[src/rtl/rx_data_buffer_if.sv]
// Receive-side output stream: head-of-FIFO word, flags and consumer accept.
// The receiver drives the data side; the consumer drives dout_ready.
interface rx_data_buffer_if #(
    parameter int SIZE = 8
);
    logic [SIZE-1:0] dout;
    logic            dout_valid;
    logic            dout_ready;
    logic            ferr;
    logic            perr;
    logic            overrun;

    modport master (
        output dout,
        output dout_valid,
        output ferr,
        output perr,
        output overrun,
        input  dout_ready
    );

    modport slave (
        input  dout,
        input  dout_valid,
        input  ferr,
        input  perr,
        input  overrun,
        output dout_ready
    );
endinterface

[src/rtl/rx_data_buffer.sv]
// Serial frame receiver (start, LSB-first data, optional parity, stop)
// feeding a small FIFO of {data, ferr, perr} entries with sticky overrun.
module rx_data_buffer #(
    parameter int SIZE       = 8,
    parameter int PARITY_EN  = 0,
    parameter int PARITY_ODD = 0,
    parameter int DEPTH      = 4
) (
    input  logic                clk,
    input  logic                rst_n,
    input  logic                rxc_tick,
    input  logic                rxd,
    input  logic                rxen,
    input  logic                clr_err,
    rx_data_buffer_if.master    bus
);

    localparam int   AW      = $clog2(DEPTH);
    localparam int   CW      = $clog2(SIZE + 1);
    localparam int   EW      = SIZE + 2;
    localparam logic HAS_PAR = (PARITY_EN != 0);
    localparam logic ODD     = (PARITY_ODD != 0);

    typedef enum logic [2:0] {
        IDLE,
        START,
        DATA,
        PARITY,
        STOP
    } state_t;

    state_t          state_q, state_d;
    logic [CW-1:0]   cnt_q, cnt_d;
    logic [SIZE-1:0] shift_q, shift_d;
    logic            perr_q, perr_d;
    logic            push;

    logic [EW-1:0]   mem [DEPTH];
    logic [AW:0]     wptr_q, wptr_d;
    logic [AW:0]     rptr_q, rptr_d;
    logic [EW-1:0]   hold_q;
    logic            ovr_q, ovr_d;

    logic            empty;
    logic            full;
    logic            pop;
    logic            wr;
    logic            ovr_set;
    logic [EW-1:0]   head;
    logic [EW-1:0]   out_word;

    always_ff @(posedge clk or negedge rst_n) begin
        if (!rst_n) begin
            state_q <= IDLE;
            cnt_q   <= '0;
            shift_q <= '0;
            perr_q  <= 1'b0;
        end else begin
            state_q <= state_d;
            cnt_q   <= cnt_d;
            shift_q <= shift_d;
            perr_q  <= perr_d;
        end
    end

    // Losing RXEN abandons a frame at once, tick or not; STOP always completes.
    always_comb begin
        state_d = state_q;
        cnt_d   = cnt_q;
        shift_d = shift_q;
        perr_d  = perr_q;
        push    = 1'b0;
        unique case (state_q)
            IDLE: begin
                if (rxc_tick && rxen) begin
                    state_d = START;
                    cnt_d   = '0;
                    perr_d  = 1'b0;
                end
            end
            START: begin
                if (!rxen) begin
                    state_d = IDLE;
                end else if (rxc_tick) begin
                    cnt_d   = '0;
                    state_d = rxd ? IDLE : DATA;
                end
            end
            DATA: begin
                if (!rxen) begin
                    state_d = IDLE;
                end else if (rxc_tick) begin
                    shift_d          = shift_q >> 1;
                    shift_d[SIZE-1]  = rxd;
                    cnt_d            = cnt_q + CW'(1);
                    if (cnt_q == CW'(SIZE - 1)) begin
                        state_d = HAS_PAR ? PARITY : STOP;
                    end
                end
            end
            PARITY: begin
                if (!rxen) begin
                    state_d = IDLE;
                end else if (rxc_tick) begin
                    perr_d  = ((^shift_q) ^ rxd) != ODD;
                    state_d = STOP;
                end
            end
            STOP: begin
                if (rxc_tick) begin
                    push    = 1'b1;
                    state_d = IDLE;
                end
            end
            default: state_d = IDLE;
        endcase
    end

    assign empty = (wptr_q == rptr_q);
    assign full  = (wptr_q[AW] != rptr_q[AW]) &&
                   (wptr_q[AW-1:0] == rptr_q[AW-1:0]);

    // A pop in the same cycle frees the slot a full-FIFO push needs.
    assign pop     = !empty && bus.dout_ready;
    assign wr      = push && (!full || pop);
    assign ovr_set = push && full && !pop;

    always_comb begin
        wptr_d = wptr_q;
        rptr_d = rptr_q;
        ovr_d  = ovr_q;
        if (wr) begin
            wptr_d = wptr_q + 1'b1;
        end
        if (pop) begin
            rptr_d = rptr_q + 1'b1;
        end
        if (clr_err) begin
            ovr_d = 1'b0;
        end
        if (ovr_set) begin
            ovr_d = 1'b1;
        end
    end

    always_ff @(posedge clk) begin
        if (wr) begin
            mem[wptr_q[AW-1:0]] <= {shift_q, !rxd, perr_q};
        end
    end

    assign head = mem[rptr_q[AW-1:0]];

    always_ff @(posedge clk or negedge rst_n) begin
        if (!rst_n) begin
            wptr_q <= '0;
            rptr_q <= '0;
            ovr_q  <= 1'b0;
            hold_q <= '0;
        end else begin
            wptr_q <= wptr_d;
            rptr_q <= rptr_d;
            ovr_q  <= ovr_d;
            if (!empty) begin
                hold_q <= head;
            end
        end
    end

    // Once drained, the outputs keep showing the last head entry.
    assign out_word       = empty ? hold_q : head;
    assign bus.dout       = out_word[EW-1:2];
    assign bus.ferr       = out_word[1];
    assign bus.perr       = out_word[0];
    assign bus.dout_valid = !empty;
    assign bus.overrun    = ovr_q;

endmodule

[src/flat_wrapper.sv]
// flat-port wrapper written by rule: the top's interface ports become plain ports
module rx_data_buffer_flat 
#(
    parameter int SIZE       = 8,
    parameter int PARITY_EN  = 0,
    parameter int PARITY_ODD = 0,
    parameter int DEPTH      = 4
)
  (clk, rst_n, rxc_tick, rxd, rxen, clr_err, bus_dout, bus_dout_valid, bus_ferr, bus_perr, bus_overrun, bus_dout_ready);
  rx_data_buffer_if #(.SIZE(SIZE)) bus_i ();
  input  logic clk;
  input  logic rst_n;
  input  logic rxc_tick;
  input  logic rxd;
  input  logic rxen;
  input  logic clr_err;
  output wire logic [$bits(bus_i.dout)-1:0] bus_dout;
  output wire logic [$bits(bus_i.dout_valid)-1:0] bus_dout_valid;
  output wire logic [$bits(bus_i.ferr)-1:0] bus_ferr;
  output wire logic [$bits(bus_i.perr)-1:0] bus_perr;
  output wire logic [$bits(bus_i.overrun)-1:0] bus_overrun;
  input wire logic [$bits(bus_i.dout_ready)-1:0] bus_dout_ready;
  assign bus_dout = bus_i.dout;
  assign bus_dout_valid = bus_i.dout_valid;
  assign bus_ferr = bus_i.ferr;
  assign bus_perr = bus_i.perr;
  assign bus_overrun = bus_i.overrun;
  assign bus_i.dout_ready = bus_dout_ready;
  rx_data_buffer #(.SIZE(SIZE), .PARITY_EN(PARITY_EN), .PARITY_ODD(PARITY_ODD), .DEPTH(DEPTH)) u_core (.clk(clk), .rst_n(rst_n), .rxc_tick(rxc_tick), .rxd(rxd), .rxen(rxen), .clr_err(clr_err), .bus(bus_i));
endmodule
[config.mk]
export PLATFORM = asap7
export DESIGN_NAME = rx_data_buffer_flat
export DESIGN_NICKNAME = d
export VERILOG_FILES = /design/src/rtl/rx_data_buffer_if.sv /design/src/rtl/rx_data_buffer.sv /design/src/flat_wrapper.sv
export SDC_FILE = /design/constraint.sdc
export NUM_CORES = 1
export LEC_CHECK = 0
export ABC_AREA = 1
export ABC_CLOCK_PERIOD_IN_PS = 710
export BUFFER_PORTS_ARGS = -buffer_cell BUFx2_ASAP7_75t_R
export CAP_MARGIN = 25
export CORE_ASPECT_RATIO = 0.7
export CORE_MARGIN = 1
export CORE_UTILIZATION = 48
export CORNER = WC
export DETAILED_ROUTE_END_ITERATION = 8
export GPL_ROUTABILITY_DRIVEN = 1
export PLACE_DENSITY = 0.71
export SYNTH_ARGS = -nofsm -noshare
export SYNTH_HDL_FRONTEND = slang
export SYNTH_SLANG_ARGS = --single-unit
[constraint.sdc]
# times in ps, capacitances in fF
create_clock -name clk -period 710 [get_ports clk]
set_input_delay 106.5 -clock clk [delete_from_list [all_inputs] [get_ports clk]]
set_output_delay 106.5 -clock clk [all_outputs]
set_load 1 [all_outputs]
==> impl_results.html, run 1 <==
<table>
<tr><th>Metric</th><th>Value</th></tr>
<tr><th colspan="2">Run status</th></tr>
<tr><td>Result of the run</td><td>completed</td></tr>
<tr><th colspan="2">Hold path</th></tr>
<tr><td>Worst min-delay path class</td><td>in -&gt; async</td></tr>
<tr><th colspan="2">Place</th></tr>
<tr><td>Final estimated routing congestion in global placement</td><td>~0.53</td></tr>
<tr><td>PortBufs</td><td>18</td></tr>
<tr><td>Number of instances in the placed design</td><td>507</td></tr>
<tr><td>Detailed placer's ending HPWL</td><td>662.1 µm</td></tr>
<tr><td>Area after DPL</td><td>59.38 µm²</td></tr>
<tr><td>Placement Setup Slack</td><td>about 190 ps</td></tr>
<tr><th colspan="2">Final layout</th></tr>
<tr><td>Cell Count, Final, Fillers Out</td><td>523</td></tr>
<tr><td>Synthesis-to-finish area growth</td><td>7.437%</td></tr>
<tr><td>Share of layout cells above drive strength 1</td><td>0.2013</td></tr>
<tr><td>Final instance area</td><td>60.87 µm²</td></tr>
<tr><td>Share of the core filled with cells in the final layout</td><td>0.5294</td></tr>
<tr><td>Antenna diode instance count</td><td>0</td></tr>
<tr><td>Final layout net count</td><td>459</td></tr>
<tr><th colspan="2">Route</th></tr>
<tr><td>Number of remaining DRC errors</td><td>0</td></tr>
<tr><td>Routed length on M3</td><td>438 µm</td></tr>
<tr><td>Number of nets with antenna violations after routing</td><td>0</td></tr>
<tr><td>Routed wire per std cell</td><td>1.841 µm</td></tr>
<tr><td>DR vias</td><td>3561</td></tr>
<tr><td>Per-cell via count in the routed design</td><td>6.809</td></tr>
<tr><td>DR iter-0 viols</td><td>62</td></tr>
<tr><td>Final wirelength</td><td>slightly below 1 mm</td></tr>
<tr><td>Wire length on M2</td><td>441 µm</td></tr>
<tr><td>Number of iterations in the first detailed-routing pass</td><td>3</td></tr>
<tr><td>Amount of wire on M4 after detailed routing</td><td>66 µm</td></tr>
<tr><th colspan="2">Clocking</th></tr>
<tr><td>Hold buffer count at CTS</td><td>0</td></tr>
<tr><td>Root buffer cell</td><td>BUFx4</td></tr>
<tr><td>CTS tree</td><td>done</td></tr>
<tr><td>Clock transition at the registers of the reported paths</td><td>about 40 ps</td></tr>
<tr><td>Maximum number of buffers from clock root to sink</td><td>2</td></tr>
<tr><td># resized after CTS</td><td>0</td></tr>
<tr><td>Clock H-tree levels</td><td>3</td></tr>
<tr><td>Post-CTS setup repair buffer count</td><td>0</td></tr>
<tr><td>Number of CTS-inserted buffers</td><td>9</td></tr>
<tr><td>Source-to-sink clock delay at the later pin of the worst-skew pair</td><td>93 ps</td></tr>
<tr><td>Number of sinks on the clock net</td><td>73</td></tr>
<tr><th colspan="2">Timing</th></tr>
<tr><td>Worst hold-check slack</td><td>10.31 ps</td></tr>
<tr><td>Final Setup Violations</td><td>0</td></tr>
<tr><td>Setup clock skew after layout</td><td>7.304 ps</td></tr>
<tr><td>Final slew viol count</td><td>0</td></tr>
<tr><td>Worst path setup slack after routing</td><td>79.98 ps</td></tr>
<tr><td>Final-report hold violation count</td><td>0</td></tr>
<tr><td>Transition time at the pin with the least slew margin</td><td>236.5 ps</td></tr>
<tr><td>Clock period minus worst slack</td><td>630.0 ps</td></tr>
<tr><td>Achievable frequency</td><td>1587 MHz</td></tr>
<tr><td>Unrepaired setup endpoints after global routing</td><td>no</td></tr>
<tr><td>Relative max-transition margin</td><td>0.2610</td></tr>
<tr><td>Total Neg Setup Slack</td><td>0 ps</td></tr>
<tr><td>Share of the cycle needed by the critical path after routing</td><td>0.8874</td></tr>
<tr><th colspan="2">Global route</th></tr>
<tr><td>Overall global routing resource usage</td><td>0.07419</td></tr>
<tr><td>Number of global-route vias before repair</td><td>around 3200</td></tr>
<tr><td>Global-route wire length before repair</td><td>1.560 mm</td></tr>
<tr><td>Remaining global-route overflow</td><td>0</td></tr>
<tr><td>Pin count of the biggest net entering global routing</td><td>43</td></tr>
<tr><th colspan="2">Critical path</th></tr>
<tr><td>Kind of end point of the critical path</td><td>output pin</td></tr>
<tr><td>Cells along the critical path</td><td>XOR2x2 -&gt; NOR2x2 -&gt; NAND2x1 -&gt; BUFx3 -&gt; OAI21x1 -&gt; OAI21x1 -&gt; BUFx2</td></tr>
<tr><td>Kind of cell adding the most delay to the critical path</td><td>flip-flops</td></tr>
<tr><td>Maximum fanout along the worst path</td><td>23</td></tr>
<tr><td>End of the worst register-to-register path</td><td>u_core.wptr_q[2]</td></tr>
<tr><td>Slowest library cell on the worst path</td><td>DFFASRHQNx1</td></tr>
<tr><td>Reg2reg setup slack</td><td>between 150 and 200 ps</td></tr>
<tr><td>Crit path DAT</td><td>524 ps</td></tr>
<tr><td>Largest stage delay, worst path</td><td>131 ps</td></tr>
<tr><td>Origin of the worst setup path</td><td>u_core.wptr_q[1]</td></tr>
<tr><td>R2R cell count</td><td>7</td></tr>
<tr><td>Critical path buffers and inverters</td><td>2</td></tr>
<tr><td>Worst reg2reg path startpoint</td><td>u_core.wptr_q[1]</td></tr>
<tr><td>Cell type with the highest occurrence count on the critical path</td><td>OAI21x1</td></tr>
<tr><td>CP Data Required Time</td><td>604 ps</td></tr>
<tr><td>Category of the most critical setup path</td><td>reg -&gt; out</td></tr>
<tr><td>Critical Path Start Type</td><td>flop</td></tr>
<tr><th colspan="2">Yosys</th></tr>
<tr><td>Number of flip-flops and latches in the synthesized netlist</td><td>between 70 and 80</td></tr>
<tr><td>Sequential share of the synthesized area</td><td>0.4267</td></tr>
<tr><td>Combinational family with the most area after synthesis</td><td>simple AND/OR/NAND/NOR gates</td></tr>
<tr><td>Synthesized-area fraction occupied by xor and xnor cells</td><td>0.05378</td></tr>
<tr><td>Number of unique standard cell types used by synthesis</td><td>27</td></tr>
<tr><td>Mean instance size in the synthesized netlist</td><td>0.1365 µm²</td></tr>
<tr><td>Leading post-synthesis cells by cell area</td><td>DFFASRHQNx1, DFFHQNx1, AO21x1</td></tr>
<tr><td>Share of synthesized cell area in full adder, half adder and majority cells</td><td>0</td></tr>
<tr><td>Mapped Area</td><td>56.66 µm²</td></tr>
<tr><td>Simple-gate portion of the synthesized area</td><td>0.2414</td></tr>
<tr><td>Fraction of synthesized cell area taken by the top area cell type</td><td>0.2208</td></tr>
<tr><td>Gate Count Post-Synth</td><td>415</td></tr>
<tr><td>Yosys Warn Count</td><td>1</td></tr>
<tr><td>Most area-hungry cell type in the Yosys netlist</td><td>DFFASRHQNx1</td></tr>
<tr><td>Compound-cell area share of the yosys netlist</td><td>0.2025</td></tr>
<tr><th colspan="2">Power and ir drop</th></tr>
<tr><td>Power density cells</td><td>approximately 8000 mW/mm²</td></tr>
<tr><td>Power, Total</td><td>0.4868 mW</td></tr>
<tr><td>Static leakage power</td><td>595.8 nW</td></tr>
<tr><td>Largest voltage drop on the vdd net</td><td>around 0.002 V</td></tr>
<tr><th colspan="2">Die</th></tr>
<tr><td>Floorplan die height</td><td>roughly 11 µm</td></tr>
<tr><td>I/O pin total</td><td>19</td></tr>
<tr><td>Placeable core area</td><td>115.0 µm²</td></tr>
<tr><td>Die outline width</td><td>~15 µm</td></tr>
<tr><td>Initial Util</td><td>0.4927</td></tr>
<tr><td>Total die area</td><td>166.2 µm²</td></tr>
<tr><td>Count of standard-cell rows</td><td>33</td></tr>
<tr><th colspan="2">Job</th></tr>
<tr><td>Max-capacitance violation count</td><td>0</td></tr>
</table>
where the power goes:
part	internal [mW]	switching, mW	leakage (nW)
logic	0.114	0.133	366
clock network	0.0234	0.0341	23.5
registers	0.148	0.0341	207
worst reg2reg max path: cells and delay by family, from the launching register on:
| family | cells | stage delay, ps |
|---|---|---|
| DFF | 1 | 131 |
| and+or+nand+nor | 4 | 162 |
| xor gates and xnor gates | 2 | 145 |
| buffers and inverters | 1 | 59 |
synth_stat cells, drive strengths merged:
library cell and n:
NAND2 67, AO21 50, INV 44, OR3 42, DFFHQN 40, DFFASRHQN 33
BUF 29, OAI21 27, NOR2 19, AOI21 14, XOR2 13, AO22 10
AND3 6, XNOR2 6, AND2 5, OA21 3, OAI22 2, AND5 1
AO32 1, AOI211 1, OA211 1, TIEHI 1
worst max-delay path by stage:
stage	to	slack, ps	cells past startpoint
after floorplan	bus_dout[0]	262	7
after global placement	bus_ferr	195	7
after detailed placement	bus_ferr	186	7
after CTS	bus_dout[1]	82	7
after global routing	bus_dout[1]	58	7
final	bus_dout[0]	80	7
routing by layer:
| metal | vias up | track usage | share of wire |
|---|---|---|---|
| M2 | 2001 | 0.1909 | 0.46 |
| M3 | 147 | 0.1308 | 0.45 |
| M7 | - | 0 | 0 |
| M6 | 0 | 0 | 0 |
| M5 | 0 | 0.01742 | 0.018 |
| M1 | 1391 | - | - |
| M4 | 22 | 0.02507 | 0.069 |
final cells by class:
class,instances,area (µm²)
inverters,44,1.954
multi-input cells,268,28.20
clock buffers,11,1.094
clock inverters,5,0.3937
flip-flops and latches,73,24.17
fillers,586,54.12
well taps,66,1.925
repair buffers,23,1.691
tie cells,33,1.443
sequential cells by signal, indices dropped and copies added, names as in the netlist:
| name | count |
|---|---|
| u_core.bus.overrun | 1 |
| u_core.cnt_q | 4 |
| u_core.hold_q | 10 |
| u_core.mem | 40 |
| u_core.perr_q | 1 |
| u_core.rptr_q | 3 |
| u_core.shift_q | 8 |
| u_core.state_q | 3 |
| u_core.wptr_q | 3 |
cells in the final DEF (no fill, tap or decap), types with 10 or more instances in the layout:
cell	count
AOI21x1	14
AO21x1	50
NAND2x2	23
DFFASRHQNx1	33
XOR2x2	13
INVx1	43
OR3x1	42
OAI21x1	27
NOR2x1	18
DFFHQNx1	40
BUFx4	10
NAND2x1	44
TIEHIx1	33
AO22x1	10
BUFx2	23
cell families after synthesis:
group	after synthesis
xor gates and xnor gates	19
buffers and inverters	73
other	1
and+or+nand+nor	140
AOI/OAI and AO/OA	109
DFF	73
(Power assumes the default switching activity.)
==> inputs of run 2 (changes only) <==
Settings changed: ABC_AREA 1 to 0.
==> run 2 against run 1 <==
  * Critical path depth unchanged
  * Largest power group is now sequential cells
  * Critical path type unchanged
  * Clock power up 22%
  * Sequential power down 34%
  * Cell count down 11%
  * Core utilization up 1.6 points
==> impl_results.html, run 2 <==
<table>
<tr><th>Metric</th><th>Value</th></tr>
<tr><th colspan="2">Place</th></tr>
<tr><td>Detailed placer's ending HPWL</td><td>660.1 µm</td></tr>
<tr><td>Placement Setup Slack</td><td>roughly 140 ps</td></tr>
<tr><td>Area after DPL</td><td>54.73 µm²</td></tr>
<tr><td>Final estimated routing congestion in global placement</td><td>0.5429</td></tr>
<tr><td>PortBufs</td><td>18</td></tr>
<tr><td>Number of instances in the placed design</td><td>450</td></tr>
<tr><th colspan="2">Yosys</th></tr>
<tr><td>Number of flip-flops and latches in the synthesized netlist</td><td>73</td></tr>
<tr><td>Share of synthesized cell area in full adder, half adder and majority cells</td><td>0</td></tr>
<tr><td>Asr flop ratio synth</td><td>0.4521</td></tr>
<tr><td>Number of unique standard cell types used by synthesis</td><td>33</td></tr>
<tr><td>Mapped Area</td><td>52.05 µm²</td></tr>
<tr><td>Dominant cell by count in the synthesized netlist</td><td>AOI21x1</td></tr>
<tr><td>Combinational family with the most area after synthesis</td><td>compound AO/OA/AOI/OAI gates</td></tr>
<tr><td>Most frequent cells after synthesis</td><td>AOI21x1, AND2x2, DFFHQNx1</td></tr>
<tr><td>Yosys Warn Count</td><td>1</td></tr>
<tr><td>Fraction of synthesized cell area taken by the top area cell type</td><td>0.2403</td></tr>
<tr><td>Synthesized-area fraction occupied by xor and xnor cells</td><td>0.05266</td></tr>
<tr><td>Leading post-synthesis cells by cell area</td><td>DFFASRHQNx1, DFFHQNx1, AOI21x1</td></tr>
<tr><td>Sequential share of the synthesized area</td><td>0.4644</td></tr>
<tr><td>Simple-gate portion of the synthesized area</td><td>0.1966</td></tr>
<tr><td>Compound-cell area share of the yosys netlist</td><td>0.2232</td></tr>
<tr><td>Mean instance size in the synthesized netlist</td><td>0.1462 µm²</td></tr>
<tr><td>Dominant synthesized flop cell</td><td>DFFHQNx1</td></tr>
<tr><td>Gate Count Post-Synth</td><td>356</td></tr>
<tr><td>Most area-hungry cell type in the Yosys netlist</td><td>DFFASRHQNx1</td></tr>
<tr><th colspan="2">Global route</th></tr>
<tr><td>Number of global-route vias before repair</td><td>2905</td></tr>
<tr><td>Global-route wire length before repair</td><td>1.475 mm</td></tr>
<tr><td>Pin count of the biggest net entering global routing</td><td>34</td></tr>
<tr><td>Remaining global-route overflow</td><td>0</td></tr>
<tr><td>Overall global routing resource usage</td><td>0.07637</td></tr>
<tr><th colspan="2">Final layout</th></tr>
<tr><td>Count of fill cells added during filler insertion</td><td>535</td></tr>
<tr><td>Synthesis-to-finish area growth</td><td>8.851%</td></tr>
<tr><td>Number of flip-flops under the largest register name</td><td>40</td></tr>
<tr><td>Cell Count, Final, Fillers Out</td><td>466</td></tr>
<tr><td>Commonest non-fill, non-tap cells in the layout</td><td>AOI21x1, AND2x2, DFFHQNx1</td></tr>
<tr><td>Share of layout cells above drive strength 1</td><td>0.3366</td></tr>
<tr><td>Final layout net count</td><td>406</td></tr>
<tr><td>Most frequent standard cell in the layout excluding fill and tap cells</td><td>AOI21x1</td></tr>
<tr><td>Final instance area</td><td>56.66 µm²</td></tr>
<tr><td>Antenna diode instance count</td><td>0</td></tr>
<tr><th colspan="2">Die</th></tr>
<tr><td>Count of standard-cell rows</td><td>31</td></tr>
<tr><td>Initial Util</td><td>0.5007</td></tr>
<tr><td>I/O pin total</td><td>19</td></tr>
<tr><td>Die outline width</td><td>approximately 14 µm</td></tr>
<tr><td>Floorplan die height</td><td>10.71 µm</td></tr>
<tr><td>Total die area</td><td>154.7 µm²</td></tr>
<tr><td>Placeable core area</td><td>104.0 µm²</td></tr>
<tr><th colspan="2">Timing</th></tr>
<tr><td>Worst path setup slack after routing</td><td>46.43 ps</td></tr>
<tr><td>Total Neg Setup Slack</td><td>0 ps</td></tr>
<tr><td>Transition time at the pin with the least slew margin</td><td>231.6 ps</td></tr>
<tr><td>Final slew viol count</td><td>0</td></tr>
<tr><td>Share of the cycle needed by the critical path after routing</td><td>0.9346</td></tr>
<tr><td>Unrepaired setup endpoints after global routing</td><td>no</td></tr>
<tr><td>Setup clock skew after layout</td><td>5.491 ps</td></tr>
<tr><td>Final Setup Violations</td><td>0</td></tr>
<tr><td>Final-report hold violation count</td><td>0</td></tr>
<tr><td>Clock period minus worst slack</td><td>663.6 ps</td></tr>
<tr><td>Relative max-transition margin</td><td>0.2764</td></tr>
<tr><td>Achievable frequency</td><td>1507 MHz</td></tr>
<tr><th colspan="2">Critical path</th></tr>
<tr><td>End of the worst register-to-register path</td><td>u_core.mem[0][6]</td></tr>
<tr><td>Kind of end point of the critical path</td><td>output pin</td></tr>
<tr><td>CP Data Required Time</td><td>604 ps</td></tr>
<tr><td>Crit path DAT</td><td>roughly 560 ps</td></tr>
<tr><td>Worst setup path end</td><td>bus_dout[6]</td></tr>
<tr><td>Slowest library cell on the worst path</td><td>BUFx2</td></tr>
<tr><td>Origin of the worst setup path</td><td>u_core.rptr_q[1]</td></tr>
<tr><td>Cell type with the highest occurrence count on the critical path</td><td>BUFx2</td></tr>
<tr><td>Largest stage delay, worst path</td><td>88 ps</td></tr>
<tr><td>Critical Path Start Type</td><td>flop</td></tr>
<tr><td>R2R cell count</td><td>6</td></tr>
<tr><td>Cells along the critical path</td><td>BUFx2 -&gt; XNOR2x2 -&gt; AND3x1 -&gt; INVx1 -&gt; OA211x2 -&gt; AOI21x1 -&gt; BUFx2</td></tr>
<tr><td>Maximum fanout along the worst path</td><td>26</td></tr>
<tr><td>Reg2reg setup slack</td><td>130 ps</td></tr>
<tr><td>Worst reg2reg path startpoint</td><td>u_core.rptr_q[1]</td></tr>
<tr><td>Category of the most critical setup path</td><td>reg -&gt; out</td></tr>
<tr><th colspan="2">Power and ir drop</th></tr>
<tr><td>Largest voltage drop on the vdd net</td><td>0.001205 V</td></tr>
<tr><td>Power density cells</td><td>5128 mW/mm²</td></tr>
<tr><td>Static leakage power</td><td>655.3 nW</td></tr>
<tr><th colspan="2">Clocking</th></tr>
<tr><td>Clock H-tree levels</td><td>3</td></tr>
<tr><td>Number of sinks on the clock net</td><td>73</td></tr>
<tr><td>Hold buffer count at CTS</td><td>0</td></tr>
<tr><td>Source-to-sink clock delay at the later pin of the worst-skew pair</td><td>91 ps</td></tr>
<tr><td>Maximum number of buffers from clock root to sink</td><td>2</td></tr>
<tr><td>Number of CTS-inserted buffers</td><td>9</td></tr>
<tr><td># resized after CTS</td><td>0</td></tr>
<tr><td>CTS tree</td><td>done</td></tr>
<tr><td>Root buffer cell</td><td>BUFx4</td></tr>
<tr><td>Post-CTS setup repair buffer count</td><td>0</td></tr>
<tr><td>Clock transition at the registers of the reported paths</td><td>between 30 and 40 ps</td></tr>
<tr><th colspan="2">Run status</th></tr>
<tr><td>Result of the run</td><td>completed</td></tr>
<tr><th colspan="2">Route</th></tr>
<tr><td>Number of iterations in the first detailed-routing pass</td><td>4</td></tr>
<tr><td>Per-cell via count in the routed design</td><td>6.854</td></tr>
<tr><td>DR iter-0 viols</td><td>55</td></tr>
<tr><td>DR vias</td><td>3194</td></tr>
<tr><td>Routed wire per std cell</td><td>1.931 µm</td></tr>
<tr><td>Number of nets with antenna violations after routing</td><td>0</td></tr>
<tr><td>Number of remaining DRC errors</td><td>0</td></tr>
<tr><td>Final wirelength</td><td>900 µm</td></tr>
<tr><th colspan="2">Job</th></tr>
<tr><td>Max-capacitance violation count</td><td>0</td></tr>
<tr><th colspan="2">Hold path</th></tr>
<tr><td>Worst min-delay path class</td><td>in -&gt; reg</td></tr>
</table>
-- run 2: changes by cell type in the layout (fill, tap and decap cells not counted), sizes merged, moves of 21 or more --
cell / change
AO21: -21
AND2: +41
OAI21: -26
AND3: +21
INV: -21
OR3: -36
NAND2: -61
AOI21: +40
-- run 2: worst min path at each step --
stage	from	end	slack (ps)	cells after the start
6_report	clr_err	u_core.bus.overrun	21	2
5_1_grt	clr_err	u_core.bus.overrun	15	2
4_1_cts	clr_err	u_core.bus.overrun	18	2
3_5_place_dp	u_core.mem[1][9]	u_core.mem[1][9]	77	1
3_3_place_gp	u_core.mem[3][6]	u_core.mem[3][6]	77	1
2_1_floorplan	u_core.mem[1][2]	u_core.mem[1][2]	74	1
-- run 2: cell families (layout without fill, tap and decap cells) --
| group | after synthesis | after routing |
|---|---|---|
| xor gates and xnor gates | 17 | 17 |
| AOI/OAI and AO/OA | 107 | 107 |
| and+or+nand+nor | 111 | 111 |
| other | 1 | 33 |
| buffers and inverters | 47 | 63 |
| DFF | 73 | 73 |
-- run 2: routing by layer --
metal | wire length, µm | track usage | vias to the layer above
M1 | - | - | 1254
M4 | 69 | 0.02272 | 24
M2 | 402 | 0.1954 | 1788
M5 | 22 | 0.02246 | 0
M7 | 0 | 0 | -
M3 | 406 | 0.1347 | 128
M6 | 0 | 0 | 0
-- run 2: critical path, delay by kind of cell, from the launching register on --
kind / cells / cell delay (ps)
buffers and inverters: 3 / 168
AO/OA/AOI/OAI: 2 / 106
flip-flops: 1 / 84
XOR/XNOR: 1 / 65
AND/OR/NAND/NOR: 1 / 41
-- run 2: cell type report --
type	instances	area, µm²	area share
inverter	25	1.108	0.01956
clock inverter	3	0.2187	0.003860
sequential	73	24.17	0.4267
tie	33	1.443	0.02548
timing repair buffer	22	1.604	0.02831
clock buffer	13	1.706	0.03011
tap	62	1.808	0.03191
multi-input combinational	235	24.60	0.4341
-- run 2: per-stage QoR --
step                      hold WS (ps)  total power [mW]  utilization
after global routing             14.70            0.3010       0.5450
after CTS                        18.47            0.2920       0.5450
after floorplan                  73.55            0.2075            -
after detailed placement         77.35            0.2243       0.5265
final                            21.32            0.2905       0.5450
after global placement           76.50            0.2232       0.5265
-- run 2: power by group --
part	internal, mW	total [mW]	switching, mW
Combinational	0.0504	0.0992	0.0485
Clock	0.0367	0.0699	0.0332
Sequential	0.109	0.121	0.0126
==> inputs of run 3 (changes only) <==
Settings changed: CTS_BUF_LIST set to BUFx2_ASAP7_75t_R BUFx4_ASAP7_75t_R BUFx8_ASAP7_75t_R.
==> run 3 against run 2 <==
  * Count of clock-buffer cells in the layout is 3 lower
  * Register-to-register slack is essentially flat
  * Sequential share of layout area up 0.33 points
  * Critical path depth is the same
  * Flip-flop and latch count is the same
  * Non-clock buffer count stayed put
  * First-iteration DRC count is 24% lower
  * Wire length fell by 0.67%
  * Power down 4.5%
  * Design area shrank 0.77%
  * Clock skew up 0.30 ps
  * Setup slack got worse by 1.8 ps
  * Largest cell class unchanged
==> impl_results.html, run 3 (synthesis gave the netlist of run 2 again) <==
<table>
<tr><th>Metric</th><th>Value</th></tr>
<tr><th colspan="2">Run status</th></tr>
<tr><td>Result of the run</td><td>completed</td></tr>
<tr><th colspan="2">Die</th></tr>
<tr><td>I/O pin total</td><td>19</td></tr>
<tr><td>Placeable core area</td><td>slightly above 100 µm²</td></tr>
<tr><td>Initial Util</td><td>0.5007</td></tr>
<tr><td>Count of standard-cell rows</td><td>31</td></tr>
<tr><td>Total die area</td><td>154.7 µm²</td></tr>
<tr><td>Floorplan die height</td><td>10.71 µm</td></tr>
<tr><td>Die outline width</td><td>14.45 µm</td></tr>
<tr><th colspan="2">Power and ir drop</th></tr>
<tr><td>Static leakage power</td><td>644.7 nW</td></tr>
<tr><td>P_sw</td><td>0.09402 mW</td></tr>
<tr><td>Clock group share of total power</td><td>0.204</td></tr>
<tr><td>Power density cells</td><td>4933 mW/mm²</td></tr>
<tr><td>Switching fraction of total power</td><td>0.3390</td></tr>
<tr><td>Int Power</td><td>0.1827 mW</td></tr>
<tr><td>Sequential Power Share</td><td>0.437</td></tr>
<tr><td>Fraction of power consumed by combinational cells</td><td>0.358</td></tr>
<tr><td>Largest voltage drop on the vdd net</td><td>0.001030 V</td></tr>
<tr><th colspan="2">Route</th></tr>
<tr><td>Routed wire per std cell</td><td>1.918 µm</td></tr>
<tr><td>Number of iterations in the first detailed-routing pass</td><td>2</td></tr>
<tr><td>Number of nets with antenna violations after routing</td><td>0</td></tr>
<tr><td>Number of remaining DRC errors</td><td>0</td></tr>
<tr><td>Per-cell via count in the routed design</td><td>6.865</td></tr>
<tr><td>DR iter-0 viols</td><td>42</td></tr>
<tr><td>DR vias</td><td>3199</td></tr>
<tr><td>Final wirelength</td><td>just under 900 µm</td></tr>
<tr><th colspan="2">Final layout</th></tr>
<tr><td>Most frequent standard cell in the layout excluding fill and tap cells</td><td>AOI21x1</td></tr>
<tr><td>Commonest non-fill, non-tap cells in the layout</td><td>AOI21x1, AND2x2, DFFHQNx1</td></tr>
<tr><td>Share of the core filled with cells in the final layout</td><td>0.5408</td></tr>
<tr><td>Final layout net count</td><td>406</td></tr>
<tr><td>Number of flip-flops under the largest register name</td><td>40</td></tr>
<tr><td>Count of fill cells added during filler insertion</td><td>534</td></tr>
<tr><td>Antenna diode instance count</td><td>0</td></tr>
<tr><td>Synthesis-to-finish area growth</td><td>8.010%</td></tr>
<tr><td>Share of layout cells above drive strength 1</td><td>0.3366</td></tr>
<tr><th colspan="2">Critical path</th></tr>
<tr><td>Critical Path Start Type</td><td>flop</td></tr>
<tr><td>Critical path buffers and inverters</td><td>3</td></tr>
<tr><td>Category of the most critical setup path</td><td>reg -&gt; out</td></tr>
<tr><td>Largest stage delay, worst path</td><td>87 ps</td></tr>
<tr><td>Cells along the critical path</td><td>BUFx2 -&gt; XNOR2x2 -&gt; AND3x1 -&gt; INVx1 -&gt; OA211x2 -&gt; AOI21x1 -&gt; BUFx2</td></tr>
<tr><td>Kind of end point of the critical path</td><td>output pin</td></tr>
<tr><td>Slowest library cell on the worst path</td><td>BUFx2</td></tr>
<tr><td>Kind of cell adding the most delay to the critical path</td><td>buffers and inverters</td></tr>
<tr><td>Crit path DAT</td><td>559 ps</td></tr>
<tr><td>Maximum fanout along the worst path</td><td>26</td></tr>
<tr><td>CP Data Required Time</td><td>604 ps</td></tr>
<tr><td>Cell type with the highest occurrence count on the critical path</td><td>BUFx2</td></tr>
<tr><th colspan="2">Timing</th></tr>
<tr><td>Share of the cycle needed by the critical path after routing</td><td>0.9371</td></tr>
<tr><td>Final Setup Violations</td><td>0</td></tr>
<tr><td>Unrepaired setup endpoints after global routing</td><td>no</td></tr>
<tr><td>Transition time at the pin with the least slew margin</td><td>233.5 ps</td></tr>
<tr><td>Clock period minus worst slack</td><td>665.3 ps</td></tr>
<tr><td>Worst path setup slack after routing</td><td>44.67 ps</td></tr>
<tr><td>Setup clock skew after layout</td><td>5.795 ps</td></tr>
<tr><td>Final slew viol count</td><td>0</td></tr>
<tr><td>Achievable frequency</td><td>around 1500 MHz</td></tr>
<tr><td>Total Neg Setup Slack</td><td>0 ps</td></tr>
<tr><td>Relative max-transition margin</td><td>0.2704</td></tr>
<tr><td>Final-report hold violation count</td><td>0</td></tr>
<tr><th colspan="2">Clocking</th></tr>
<tr><td>Maximum number of buffers from clock root to sink</td><td>2</td></tr>
<tr><td>Hold buffer count at CTS</td><td>0</td></tr>
<tr><td>Clock H-tree levels</td><td>3</td></tr>
<tr><td>Post-CTS setup repair buffer count</td><td>0</td></tr>
<tr><td>Number of sinks on the clock net</td><td>73</td></tr>
<tr><td># resized after CTS</td><td>0</td></tr>
<tr><td>CTS tree</td><td>done</td></tr>
<tr><td>Source-to-sink clock delay at the later pin of the worst-skew pair</td><td>91 ps</td></tr>
<tr><td>Number of CTS-inserted buffers</td><td>9</td></tr>
<tr><td>Clock transition at the registers of the reported paths</td><td>34 ps</td></tr>
<tr><td>Root buffer cell</td><td>BUFx4</td></tr>
<tr><th colspan="2">Job</th></tr>
<tr><td>Max-capacitance violation count</td><td>0</td></tr>
<tr><th colspan="2">Global route</th></tr>
<tr><td>Number of global-route vias before repair</td><td>2905</td></tr>
<tr><td>Global-route wire length before repair</td><td>1.470 mm</td></tr>
<tr><td>Pin count of the biggest net entering global routing</td><td>34</td></tr>
<tr><td>Remaining global-route overflow</td><td>0</td></tr>
<tr><td>Overall global routing resource usage</td><td>0.07582</td></tr>
<tr><th colspan="2">Place</th></tr>
<tr><td>PortBufs</td><td>18</td></tr>
<tr><td>Final estimated routing congestion in global placement</td><td>0.5429</td></tr>
<tr><td>Placement Setup Slack</td><td>142.3 ps</td></tr>
<tr><td>Detailed placer's ending HPWL</td><td>around 660 µm</td></tr>
<tr><th colspan="2">Hold path</th></tr>
<tr><td>Worst min-delay path class</td><td>in -&gt; reg</td></tr>
</table>
==> run 3: final cells by class <==
type                    instances  area, µm²  share of cell area
inverters                      25      1.108             0.01971
well taps                      62      1.808             0.03216
repair buffers                 22      1.604             0.02853
tie cells                      33      1.443             0.02567
clock buffers                  10      1.094             0.01945
clock inverters                 6     0.3937            0.007002
flip-flops and latches         73      24.17              0.4300
multi-input cells             235      24.60              0.4375
==> run 3: worst reg2reg max path, stage by stage (launching register included) <==
cell,delay (ps)
DFFASRHQNx1,89
BUFx2,79
XOR2x1,64
OR4x1,117
BUFx2,86
NAND2x1,103
AOI21x1,36
==> run 3: stage by stage <==
stage / area, µm² / total power [mW] / cells / hold slack, ps
floorplan: 53.45 / 0.2075 / 388 / 73.55
global placement: 54.73 / 0.2232 / 450 / 76.50
detailed placement: 54.73 / 0.2243 / 450 / 77.35
CTS: 56.22 / 0.2791 / 466 / 19.06
global route: 56.22 / 0.2880 / 466 / 14.84
finish: 56.22 / 0.2773 / 466 / 21.69
==> run 3: final timing paths <==
kind	from	endpoint	slack, ps	depth (start not counted)
max	u_core.rptr_q[1]	bus_dout[6]	45	7
min in group asynchronous	rst_n	u_core.state_q[2]	57	1
max reg2reg	u_core.rptr_q[1]	u_core.mem[0][6]	129	6
min reg2reg	u_core.mem[3][6]	u_core.mem[3][6]	76	1
min	clr_err	u_core.bus.overrun	22	2
max in group asynchronous	rst_n	u_core.hold_q[6]	598	1
==> run 3: routing by layer <==
layer	GRT usage	routed length [µm]	share of wire
M2	0.1956	399	0.45
M3	0.1353	405	0.45
M4	0.02400	72	0.081
M5	0.01663	16	0.018
M6	0	0	0
M7	0	0	0
==> run 3: power groups by stage <==
stage	Clock, mW	Sequential (mW)	Combinational (mW)
2_1_floorplan	0	0.121	0.0865
3_3_place_gp	0	0.124	0.0988
3_5_place_dp	0	0.125	0.0996
4_1_cts	0.0578	0.121	0.0998
5_1_grt	0.0613	0.122	0.104
6_report	0.0567	0.121	0.0993
